<file path="src/rtl/cluster_count_scheduler.sv">
// Cluster readout scheduler. Lines each BX strobe up with the cluster counter's
// result, queues one entry per BX, and then hands out one readout slot per
// cluster to the packer over a valid/ready handshake.
module cluster_count_scheduler #(
  parameter int CNT_LATENCY  = 9,
  parameter int MAX_CLUSTERS = 8,
  parameter int FIFO_DEPTH   = 4
) (
  input  logic        clock4x,
  input  logic        reset_n,
  input  logic        enable_i,
  input  logic        bx_strobe_i,
  input  logic [10:0] cnt_i,
  input  logic        slot_ready_i,
  output logic        slot_valid_o,
  output logic [2:0]  slot_idx_o,
  output logic        slot_last_o,
  output logic        bx_overflow_o,
  output logic        bx_done_o,
  output logic        fifo_full_o,
  output logic [7:0]  drop_cnt_o
);

  localparam int PTR_W = $clog2(FIFO_DEPTH);
  localparam logic [10:0] MAX_CNT = 11'(MAX_CLUSTERS);
  localparam logic [3:0]  MAX_N   = 4'(MAX_CLUSTERS);

  typedef enum logic [1:0] {IDLE, LOAD, ISSUE} state_t;

  state_t             state;
  logic [CNT_LATENCY-1:0] strobe_line;
  logic               tap;
  logic [3:0]         q_n   [FIFO_DEPTH];
  logic               q_ovf [FIFO_DEPTH];
  logic [PTR_W:0]     wr_ptr;
  logic [PTR_W:0]     rd_ptr;
  logic               q_empty;
  logic               q_full;
  logic               push_req;
  logic               pop;
  logic               push_ok;
  logic               in_ovf;
  logic [3:0]         in_n;
  logic [3:0]         head_n;
  logic               head_ovf;
  logic [3:0]         n_r;

  // The strobe reaches the tap exactly when the counter result for that BX is valid.
  assign tap = strobe_line[CNT_LATENCY-1];

  // The extra pointer bit tells a full queue apart from an empty one.
  assign q_empty     = (wr_ptr == rd_ptr);
  assign q_full      = (wr_ptr[PTR_W] != rd_ptr[PTR_W]) &&
                       (wr_ptr[PTR_W-1:0] == rd_ptr[PTR_W-1:0]);
  assign fifo_full_o = q_full;

  // Counts above the budget are clipped; the full 11-bit count sets the flag.
  assign in_ovf   = (cnt_i > MAX_CNT);
  assign in_n     = in_ovf ? MAX_N : cnt_i[3:0];
  assign push_req = tap && enable_i;
  assign pop      = (state == LOAD);
  // A pop in the same cycle frees the slot the push needs, so no drop then.
  assign push_ok  = push_req && (!q_full || pop);

  assign head_n   = q_n[rd_ptr[PTR_W-1:0]];
  assign head_ovf = q_ovf[rd_ptr[PTR_W-1:0]];

  // Shift the BX strobe along the counter-latency delay line.
  always_ff @(posedge clock4x or negedge reset_n) begin
    if (!reset_n) begin
      strobe_line <= '0;
    end else begin
      strobe_line <= {strobe_line[CNT_LATENCY-2:0], bx_strobe_i};
    end
  end

  // Queue storage; contents only matter between the pointers, so no reset needed.
  always_ff @(posedge clock4x) begin
    if (push_ok) begin
      q_n[wr_ptr[PTR_W-1:0]]   <= in_n;
      q_ovf[wr_ptr[PTR_W-1:0]] <= in_ovf;
    end
  end

  // Queue pointers and the saturating count of samples lost to a full queue.
  always_ff @(posedge clock4x or negedge reset_n) begin
    if (!reset_n) begin
      wr_ptr     <= '0;
      rd_ptr     <= '0;
      drop_cnt_o <= '0;
    end else begin
      if (push_ok) begin
        wr_ptr <= wr_ptr + 1'b1;
      end
      if (pop) begin
        rd_ptr <= rd_ptr + 1'b1;
      end
      if (push_req && !push_ok && (drop_cnt_o != 8'hFF)) begin
        drop_cnt_o <= drop_cnt_o + 8'd1;
      end
    end
  end

  // Readout FSM: load one BX entry, then offer its slots one at a time.
  always_ff @(posedge clock4x or negedge reset_n) begin
    if (!reset_n) begin
      state         <= IDLE;
      n_r           <= '0;
      slot_valid_o  <= 1'b0;
      slot_idx_o    <= '0;
      slot_last_o   <= 1'b0;
      bx_overflow_o <= 1'b0;
      bx_done_o     <= 1'b0;
    end else begin
      bx_done_o <= 1'b0;
      case (state)
        IDLE: begin
          if (!q_empty) begin
            state <= LOAD;
          end
        end
        LOAD: begin
          n_r <= head_n;
          if (head_n == 4'd0) begin
            bx_done_o <= 1'b1;
            state     <= IDLE;
          end else begin
            slot_valid_o  <= 1'b1;
            slot_idx_o    <= 3'd0;
            slot_last_o   <= (head_n == 4'd1);
            bx_overflow_o <= head_ovf;
            state         <= ISSUE;
          end
        end
        ISSUE: begin
          if (slot_ready_i) begin
            if (slot_last_o) begin
              slot_valid_o  <= 1'b0;
              slot_idx_o    <= 3'd0;
              slot_last_o   <= 1'b0;
              bx_overflow_o <= 1'b0;
              bx_done_o     <= 1'b1;
              state         <= IDLE;
            end else begin
              slot_idx_o  <= slot_idx_o + 3'd1;
              slot_last_o <= (({1'b0, slot_idx_o} + 4'd2) == n_r);
            end
          end
        end
        default: begin
          state <= IDLE;
        end
      endcase
    end
  end

endmodule

</file>
<file path="config.mk">
export PLATFORM = asap7
export DESIGN_NAME = cluster_count_scheduler
export DESIGN_NICKNAME = d
export VERILOG_FILES = /design/src/rtl/cluster_count_scheduler.sv
export SDC_FILE = /design/constraint.sdc
export NUM_CORES = 1
export LEC_CHECK = 0
export ABC_AREA = 1
export BUFFER_PORTS_ARGS = -buffer_cell BUFx2_ASAP7_75t_R
export CORE_MARGIN = 1.5
export CORE_UTILIZATION = 35
export CORNER = WC
export CTS_CLUSTER_SIZE = 28
export DETAILED_ROUTE_END_ITERATION = 7
export HOLD_SLACK_MARGIN = 15.0
export PLACE_DENSITY = 0.51
export SLEW_MARGIN = 10
export SYNTH_ARGS = -nofsm -noshare
export SYNTH_HDL_FRONTEND = slang
export SYNTH_SLANG_ARGS = --single-unit
</file>
<file path="constraint.sdc">
# times in ps, capacitances in fF
create_clock -name clock4x -period 513 [get_ports clock4x]
set_input_delay 51.3 -clock clock4x [delete_from_list [all_inputs] [get_ports clock4x]]
set_output_delay 51.3 -clock clock4x [all_outputs]
set_load 2 [all_outputs]
</file>
==> results of run 1 <==
## metal layers
| metal | wire length, um | share of wire [%] | vias up | GRT usage (%) |
|---|---|---|---|---|
| M3 | 327 | 45 | 71 | 8.080 |
| M5 | 17 | 2.3 | 0 | 1.487 |
| M1 | - | - | 1131 | - |
| M4 | 41 | 5.7 | 18 | 1.731 |
| M7 | 0 | 0 | - | 0 |
| M2 | 338 | 47 | 1481 | 10.88 |
| M6 | 0 | 0 | 0 | 0 |
## kinds of logic (layout without fill, tap and decap cells)
logic type,after synthesis,count (layout),share of synthesized area (%)
simple gates,131,131,30.64
compound gates,63,63,13.75
buf+inv,60,101,8.165
flops,56,56,41.48
xor+xnor,17,17,5.868
other cells,1,36,0.09314
## where the power goes
| part | switching, mW | leakage, nW | internal [mW] | total (mW) |
|---|---|---|---|---|
| Combinational | 0.160 | 330 | 0.130 | 0.290 |
| Sequential | 0.0329 | 146 | 0.160 | 0.193 |
| Clock | 0.0349 | 12.3 | 0.0166 | 0.0514 |
| Total | 0.228 | 489 | 0.306 | 0.534 |
## sequential cells by signal, summed over array words and instances (netlist names)
register	flops
slot_idx_o	3
drop_cnt_o	8
slot_last_o	1
q_n	16
rd_ptr	3
slot_valid_o	1
strobe_line	9
wr_ptr	3
n_r	4
bx_done_o	1
bx_overflow_o	1
q_ovf	4
state	2
## area by class of cell
| type | count | area [um^2] |
|---|---|---|
| inverters | 47 | 2.172 |
| well taps | 84 | 2.449 |
| flip-flops and latches | 56 | 19.48 |
| tie cells | 36 | 1.575 |
| clock inverters | 3 | 0.4666 |
| clock buffers | 5 | 0.5103 |
| fillers | 646 | 77.29 |
| repair buffers | 46 | 3.499 |
| multi-input cells | 211 | 23.61 |
## cells in the final DEF, fill, tap and decap left out, types with 2 or more instances in the layout
| master | synthesis | routed |
|---|---|---|
| DFFHQNx1 | 20 | 20 |
| DFFASRHQNx1 | 36 | 36 |
| BUFx2 | 4 | 44 |
| OAI21x1 | 19 | 19 |
| XOR2x2 | 13 | 13 |
| AO21x1 | 30 | 30 |
| AOI21x1 | 12 | 12 |
| OR2x2 | 4 | 4 |
| INVx3 | 1 | 3 |
| NAND2x2 | 13 | 13 |
| TIEHIx1 | 1 | 36 |
| NAND3x1 | 20 | 20 |
| NAND2x1 | 38 | 38 |
| BUFx4 | 0 | 5 |
| INVx2 | 2 | 2 |
| INVx1 | 43 | 43 |
| NOR2x2 | 8 | 8 |
| XNOR2x2 | 2 | 2 |
| OR3x1 | 3 | 3 |
| AND2x2 | 12 | 12 |
| NOR2x1 | 24 | 24 |
| BUFx6f | 3 | 2 |
| AND3x1 | 4 | 4 |
| AND4x1 | 2 | 2 |
## worst max-delay path by stage
stage,from,end,slack (ps)
final,rd_ptr[0],bx_overflow_o,42
after global routing,rd_ptr[0],bx_overflow_o,20
after CTS,rd_ptr[0],bx_overflow_o,42
after detailed placement,rd_ptr[0],bx_overflow_o,47
after global placement,rd_ptr[0],bx_overflow_o,52
after floorplan,state[0],wr_ptr[2],98
## worst register-to-register path: stages, from the launching register on
cell and delay (ps):
DFFASRHQNx1 137, BUFx6f 57, OR2x2 44, AOI21x1 25, NOR2x1 37, NAND2x2 29, OAI21x1 51, OA21x2 53
NOR2x2 14
## metrics by stage
stage               instances  hold WS (ps)  setup slack [ps]  area (um^2)  util, %
finish                    488         21.90             42.45        53.76    41.02
global route              488         20.82             19.85        53.76    41.02
CTS                       488         20.10             41.56        53.76    41.02
detailed placement        472         58.40             46.76        52.20    39.83
global placement          472         58.28             52.13        52.20    39.83
floorplan                 363         23.05             97.81        48.49        -
==> run metrics, run 1 <==
path type of the worst setup path flop to flop; crit path DAT 535 ps; post-CTS sizing 0; slowest CP cell DFFASRHQNx1; root buffer cell BUFx4; Startpoint Class flop; Die W 14.58 um; Worst-path clk slew between 40 and 50 ps; CP Depth 8; Leak between 400 and 500 nW; min Tclk post-route between 400 and 500 ps; Post-synth top cells INVx1, NAND2x1, DFFASRHQNx1; final setup violation count 0; Crit. End Element flop; Final Max Slew Viols 0; GRT overflow 0; register-to-register setup slack between 40 and 50 ps; sequential-to-total area share from yosys stat roughly 41%; YS warnings 1; I/O pin count 32; total power 0.5343 mW; htree depth 2; CP bufs+invs 1; Crit path required time 578 ps; post-route ant nets 0; R2R Path Start rd_ptr[0]; Synth Cell Area 46.96 um^2; period utilization 91.73%; Max Clk Rate 2125 MHz; vias per inst 5.535; slew margin rel. between 40% and 50%; DR DRC count 0; PD cells 9939 mW/mm^2; wire per inst 1.486 um; setup tns final 0 ps; DRT iter0 DRCs 72; Worst VDD drop 2.830 mV; max-cap viol count 0; path depth of the worst reg2reg path 8; core area 131.0 um^2; area leader, netlist DFFASRHQNx1; Skew-Pair Late Insertion Delay between 80 and 90 ps; min-delay src enable_i; Synth top area share between 20% and 30%; Tightest Pin Transition 167.8 ps; crit-path cells BUFx6f > OR2x2 > AOI21x1 > NOR2x1 > NAND2x2 > OAI21x1 > OA21x2 > NOR2x2; Final Hold Viols 0; # nets final 419; Hold Path Depth 5; asr flop ratio synth 64.29%; Clock Skews between 6 and 7 ps; slowest stage delay, CP about 140 ps; Post-CTS Hold Buffers 8; largest net degree at the start of global routing 22; Synth Register Bits 56; status finished, final reports clean; Post-CTS Setup Bufs 0; RD Place Congestion 0.4910; Cell variety after synth 34; DR pass1 iterations 2; crit-path max FO 16; clock sink count between 50 and 60; global-route wire length before repair between 1000 and 1500 um; Most used DFF post-synth DFFASRHQNx1; layout overhead on the synthesized area 14.47%; drt total wl between 700 and 800 um; syn_area_per_cell roughly 0.14 um^2; Die Y 14.58 um; count leader, synth INVx1; end of the worst hold path drop_cnt_o[7]; Mapped Cells 328; min-delay worst type input pin to flop; Initial Utilization 35.84%; R2R Path End bx_overflow_o; cell family with most CP delay flip-flops; n_diodes 0; Max Root-Sink Buffers 2; share of layout cells above drive strength 1 28.22%; CTS tree built; DPL Wire Length 553.6 um; CTS buffer count 5; I/O Buffers 31; vias in the first global route 2611; row cnt 42; Vias between 2000 and 3000; most area-consuming cells after synthesis DFFASRHQNx1, DFFHQNx1, NAND2x1, NAND3x1, AO21x1; Tot GR Track Use 4.512%; die area 212.7 um^2; unrepaired setup endpoints after global routing no
No activity file was read; power rests on OpenSTA's default activity.
==> run 2, diff against run 1 <==
==> constraint.sdc (replaced) <==
# times in ps, capacitances in fF
create_clock -name clock4x -period 460 [get_ports clock4x]
set_input_delay 46 -clock clock4x [delete_from_list [all_inputs] [get_ports clock4x]]
set_output_delay 46 -clock clock4x [all_outputs]
set_load 2 [all_outputs]
==> run metrics, run 2 (same netlist as run 1, synthesis figures left out) <==
status finished, final reports clean; root buffer cell BUFx4; Storage cell area 19.48 um^2 (unchanged); internal power 0.3461 mW (+13%); core area 131.0 um^2 (unchanged); layout overhead on the synthesized area 15.77%; FILL cells 670 (+3.7%); Max Root-Sink Buffers 2 (unchanged); die area 212.7 um^2 (unchanged); htree depth 2 (unchanged); Tot GR Track Use 4.543% (+0.031 points); Hold Path Depth 4 (-1); clock sink count 56 (unchanged); vias per inst 5.472 (-1.1%); Clock Skews 8.385 ps (+2.092 ps); DR DRC count 0 (unchanged); min Tclk post-route 436.7 ps (-33.89 ps); final core utilization 41.49% (+0.47 points); most frequent cells in the layout BUFx2, INVx1, NAND2x1; Reg power frac 35.2% (-0.9 points); period utilization 94.93% (+3.2 points); drt total wl 730 um (+0.69%); # nets final 425 (+1.4%); n_diodes 0 (unchanged); Startpoint Class flop; most common cell after layout, fill and taps aside BUFx2; Crit path required time 531 ps (-47 ps); I/O Buffers 31 (unchanged); final setup violation count 0 (unchanged); unrepaired setup endpoints after global routing no; slew margin rel. 34.61% (-13 points); DR pass1 iterations 4 (+2); share of layout cells above drive strength 1 29.27% (+1.1 points); largest net degree at the start of global routing 31 (+41%); CP startpoint rd_ptr[0]; row cnt 42 (unchanged); Final Hold Viols 0 (unchanged); crit path DAT 507 ps (-28 ps); path depth of the worst reg2reg path 8 (unchanged); R2R Path Start rd_ptr[0]; max-cap viol count 0 (unchanged); Leak 502.5 nW (+2.8%); setup ws final 23.33 ps (-19.11 ps); post-route ant nets 0 (unchanged); crit-path max FO 12 (-4); Vias 2703 (+0.074%); CTS buffer count 5 (unchanged); Max Clk Rate 2290 MHz (+7.8%); GRT overflow 0 (unchanged); Final Max Slew Viols 0 (unchanged); combinational share of power 54.9% (+0.6 points); R2R Path End q_ovf[3]; wire per inst 1.478 um (-0.53%); Worst VDD drop 2.874 mV (+1.5%); min-delay worst type input pin to flop; min-delay src bx_strobe_i; DPL Wire Length 577.6 um (+4.3%); Skew-Pair Late Insertion Delay 92 ps (+3 ps); end of the worst hold path strobe_line[0]; setup tns final 0 ps (unchanged); Multi-input gate area 23.61 um^2 (unchanged); Setup WS pre-CTS 26.06 ps (-20.70 ps); CTS tree built; max reg flops 16 (unchanged); Worst-path clk slew 52 ps (+3 ps); vias in the first global route 2589 (-0.84%); register-to-register setup slack 23 ps (-19 ps); P_sw 0.2569 mW (+13%); Die Y 14.58 um (unchanged); RD Place Congestion 0.5005 (+1.9%); Net Sw Frac 42.57% (-0.046 points); global-route wire length before repair 1248 um (+1.3%); Crit. End Element flop; path type of the worst setup path flop to flop; Tightest Pin Transition 209.2 ps (+41.39 ps); DRT iter0 DRCs 62 (-14%); Initial Utilization 35.84% (unchanged); PD cells 11100 mW/mm^2 (+12%); I/O pin count 32 (unchanged); Clk network pwr share 9.9% (+0.3 points); Die W 14.58 um (unchanged)
-- run 2: cell count changes in the layout (fill, tap and decap cells not counted) --
cell | before | now
INVx3 | 3 | 1
INVx4 | 0 | 1
BUFx3 | 0 | 2
BUFx6f | 2 | 3
CKINVDCx6p67 | 0 | 1
BUFx2 | 44 | 47
INVx5 | 1 | 2
CKINVDCx5p33 | 1 | 0
-- run 2: final cells by class --
| type | instances | area share (%) |
|---|---|---|
| sequential | 56 | 35.83 |
| inverter | 47 | 3.996 |
| tap | 84 | 4.505 |
| tie | 36 | 2.896 |
| timing repair buffer | 52 | 7.428 |
| multi-input combinational | 211 | 43.42 |
| clock inverter | 3 | 0.9922 |
| clock buffer | 5 | 0.9386 |
-- run 2: routing by layer --
metal / wire length (um) / share of wire (%) / global-route usage, % / vias to the layer above
M2: 336 / 46 / 10.90 / 1489
M6: 0 / 0 / 0 / 0
M5: 15 / 2.1 / 1.120 / 0
M3: 337 / 46 / 8.181 / 56
M1: - / - / - / 1143
M7: 0 / 0 / 0 / -
M4: 41 / 5.6 / 2.122 / 15
-- run 2: worst max path at each step --
stage,end,slack (ps),cells past startpoint
4_1_cts,bx_overflow_o,19,8
3_3_place_gp,bx_overflow_o,30,8
3_5_place_dp,bx_overflow_o,26,8
6_report,q_ovf[3],23,8
2_1_floorplan,wr_ptr[2],45,7
5_1_grt,bx_overflow_o,4,8
-- run 2: worst max-delay path: stages, from the launching register on --
cell         delay (ps)
DFFASRHQNx1         108
BUFx2                41
XOR2x2               44
NOR2x2               21
AND3x4               46
NOR2x2               31
BUFx3                55
AO21x1               48
NAND2x2              20
-- run 2: power groups by stage --
stage	clock (mW)	combinational, mW	sequential, mW
2_1_floorplan	0	0.299	0.213
3_3_place_gp	0	0.332	0.217
3_5_place_dp	0	0.333	0.218
4_1_cts	0.0623	0.335	0.213
5_1_grt	0.0661	0.352	0.216
6_report	0.0597	0.331	0.213
-- run 2: repair_timing --
item / in CTS / in global routing
endpoints found under the setup margin: 0 / 2
hold endpoints to repair: 35 / 0
setup buffers: 0 / 1
gates resized for setup: 0 / 0
hold buffers: 10 / 0
-- run 2: through the flow --
stage / total power, mW / cell area [um^2] / std cells / hold slack (ps)
floorplan: 0.5121 / 48.49 / 363 / 17.75
global placement: 0.5488 / 52.52 / 475 / 52.97
detailed placement: 0.5511 / 52.52 / 475 / 52.99
CTS: 0.6108 / 54.30 / 493 / 20.06
global route: 0.6341 / 54.37 / 494 / 16.92
finish: 0.6035 / 54.37 / 494 / 23.46
==> run 3, diff against run 2 <==
--- a/config.mk
+++ b/config.mk
@@ -7,13 +7,11 @@
 export LEC_CHECK = 0
 export ABC_AREA = 1
 export BUFFER_PORTS_ARGS = -buffer_cell BUFx2_ASAP7_75t_R
-export CORE_MARGIN = 1.5
 export CORE_UTILIZATION = 35
 export CORNER = WC
 export CTS_CLUSTER_SIZE = 28
 export DETAILED_ROUTE_END_ITERATION = 7
 export HOLD_SLACK_MARGIN = 15.0
-export PLACE_DENSITY = 0.51
 export SLEW_MARGIN = 10
 export SYNTH_ARGS = -nofsm -noshare
 export SYNTH_HDL_FRONTEND = slang
==> run metrics, run 3 (same netlist as run 1, synthesis figures left out) <==
total power 0.6000 mW (-0.58%); Final Hold Viols 0 (unchanged); area post-placement 52.37 um^2 (-0.28%); crit-path max FO 16 (+4); CTS buffer count 5 (unchanged); slew margin rel. 22.14% (-12 points); most frequent cells in the layout INVx1, BUFx2, NAND2x1; path type of the worst setup path flop to flop; layout overhead on the synthesized area 14.06%; final setup violation count 0 (unchanged); Post-CTS Setup Bufs 0 (unchanged); Crit path required time 521 ps (-9 ps); status finished, final reports clean; htree depth 2 (unchanged); Tot GR Track Use 4.909% (+0.37 points); Storage cell area 19.48 um^2 (unchanged); max-cap viol count 0 (unchanged); share of layout cells above drive strength 1 28.04% (-1.2 points); Skew-Pair Late Insertion Delay 88 ps (-4 ps); clock sink count 56 (unchanged); crit path DAT 503 ps (-5 ps); CTS tree built; FILL cells 643 (-4.0%); row cnt 42 (unchanged); unrepaired setup endpoints after global routing no; Initial Utilization 35.84% (unchanged); n_diodes 0 (unchanged); post-route ant nets 0 (unchanged); Multi-input gate area 23.61 um^2 (unchanged); DR DRC count 0 (unchanged); min-delay worst type input pin to async pin; vias per inst 5.598 (+2.3%); Max Root-Sink Buffers 2 (unchanged); Worst VDD drop 3.518 mV (+22%); PD cells 11200 mW/mm^2 (+0.91%); global-route wire length before repair 1179 um (-5.5%); Tightest Pin Transition 249.2 ps (+39.92 ps); Leak 491.6 nW (-2.2%); period utilization 95.99% (+1.1 points); Crit. End Element flop; drt total wl 675 um (-7.5%); max reg flops 16 (unchanged); Max Clk Rate 2265 MHz (-1.1%); vias in the first global route 2611 (+0.85%); Worst-path clk slew 49 ps (-3 ps); Die Y 13.58 um (-6.9%); I/O pin count 32 (unchanged); Vias 2726 (+0.85%); Clock Skews 7.894 ps (-0.4907 ps); min Tclk post-route 441.6 ps (+4.891 ps); GRT overflow 0 (unchanged); # nets final 418 (-1.6%); most common cell after layout, fill and taps aside INVx1; die area 184.5 um^2 (-13%); RD Place Congestion 0.5125 (+2.4%); Startpoint Class flop; Die W 13.58 um (-6.9%); largest net degree at the start of global routing 37 (+19%); Final Max Slew Viols 0 (unchanged); core area 131.0 um^2 (unchanged); setup tns final 0 ps (unchanged); DR pass1 iterations 2 (-2); DRT iter0 DRCs 38 (-39%); root buffer cell BUFx4; DPL Wire Length 531 um (-8.1%); Finished Cell Area 53.57 um^2 (-1.5%); I/O Buffers 31 (unchanged); wire per inst 1.386 um (-6.2%); Hold WS 21.53 ps (-1.939 ps)
run 3: final cells by class:
cell class / instances / share of cell area, %
tie cells: 36 / 2.940
inverters: 47 / 4.056
multi-input cells: 211 / 44.07
well taps: 84 / 4.573
clock buffers: 6 / 1.170
clock inverters: 2 / 0.3811
repair buffers: 45 / 6.451
flip-flops and latches: 56 / 36.36
run 3: repair_timing:
action | 4_1_cts | 5_1_grt
hold buffers | 5 | 0
hold endpoints to repair | 39 | 0
resized for setup | 0 | 0
run 3: power breakdown:
| part | total [mW] | internal, mW | leakage (nW) | switching (mW) |
|---|---|---|---|---|
| clock | 0.0581 | 0.0216 | 13.9 | 0.0365 |
| sequential | 0.213 | 0.178 | 146 | 0.0344 |
| combinational | 0.329 | 0.147 | 331 | 0.182 |
run 3: layer usage:
| layer | routed length, um | track usage (%) |
|---|---|---|
| M7 | 0 | 0 |
| M6 | 0 | 0 |
| M5 | 16 | 1.263 |
| M4 | 41 | 1.670 |
| M3 | 329 | 9.467 |
| M2 | 288 | 11.59 |
run 3: worst max-delay path, stage by stage (launching register included):
cell         delay (ps)
DFFASRHQNx1         117
BUFx6f               50
OR2x2                41
AOI21x1              25
NOR2x1               34
NAND2x2              29
OAI21x1              49
OA21x2               51
NOR2x2               14
run 3: stage by stage:
stage	util, %	std cells	worst slack, ps
floorplan	-	363	44.81
global placement	39.96	474	29.45
detailed placement	39.96	474	24.47
CTS	40.88	487	19.14
global route	40.88	487	3.657
finish	40.88	487	18.44
run 3: path summary, 6_finish.rpt:
path                                 from        endpoint  slack, ps  cells after the start
setup / recovery                rd_ptr[0]   bx_overflow_o         18                      8
hold / removal                    reset_n   slot_idx_o[0]         22                      2
setup reg to reg                rd_ptr[0]   bx_overflow_o         18                      8
hold reg to reg            strobe_line[7]  strobe_line[8]         61                      1
max in group asynchronous         reset_n  strobe_line[3]        378                      2
min in group clock4x             enable_i   drop_cnt_o[7]         23                      5
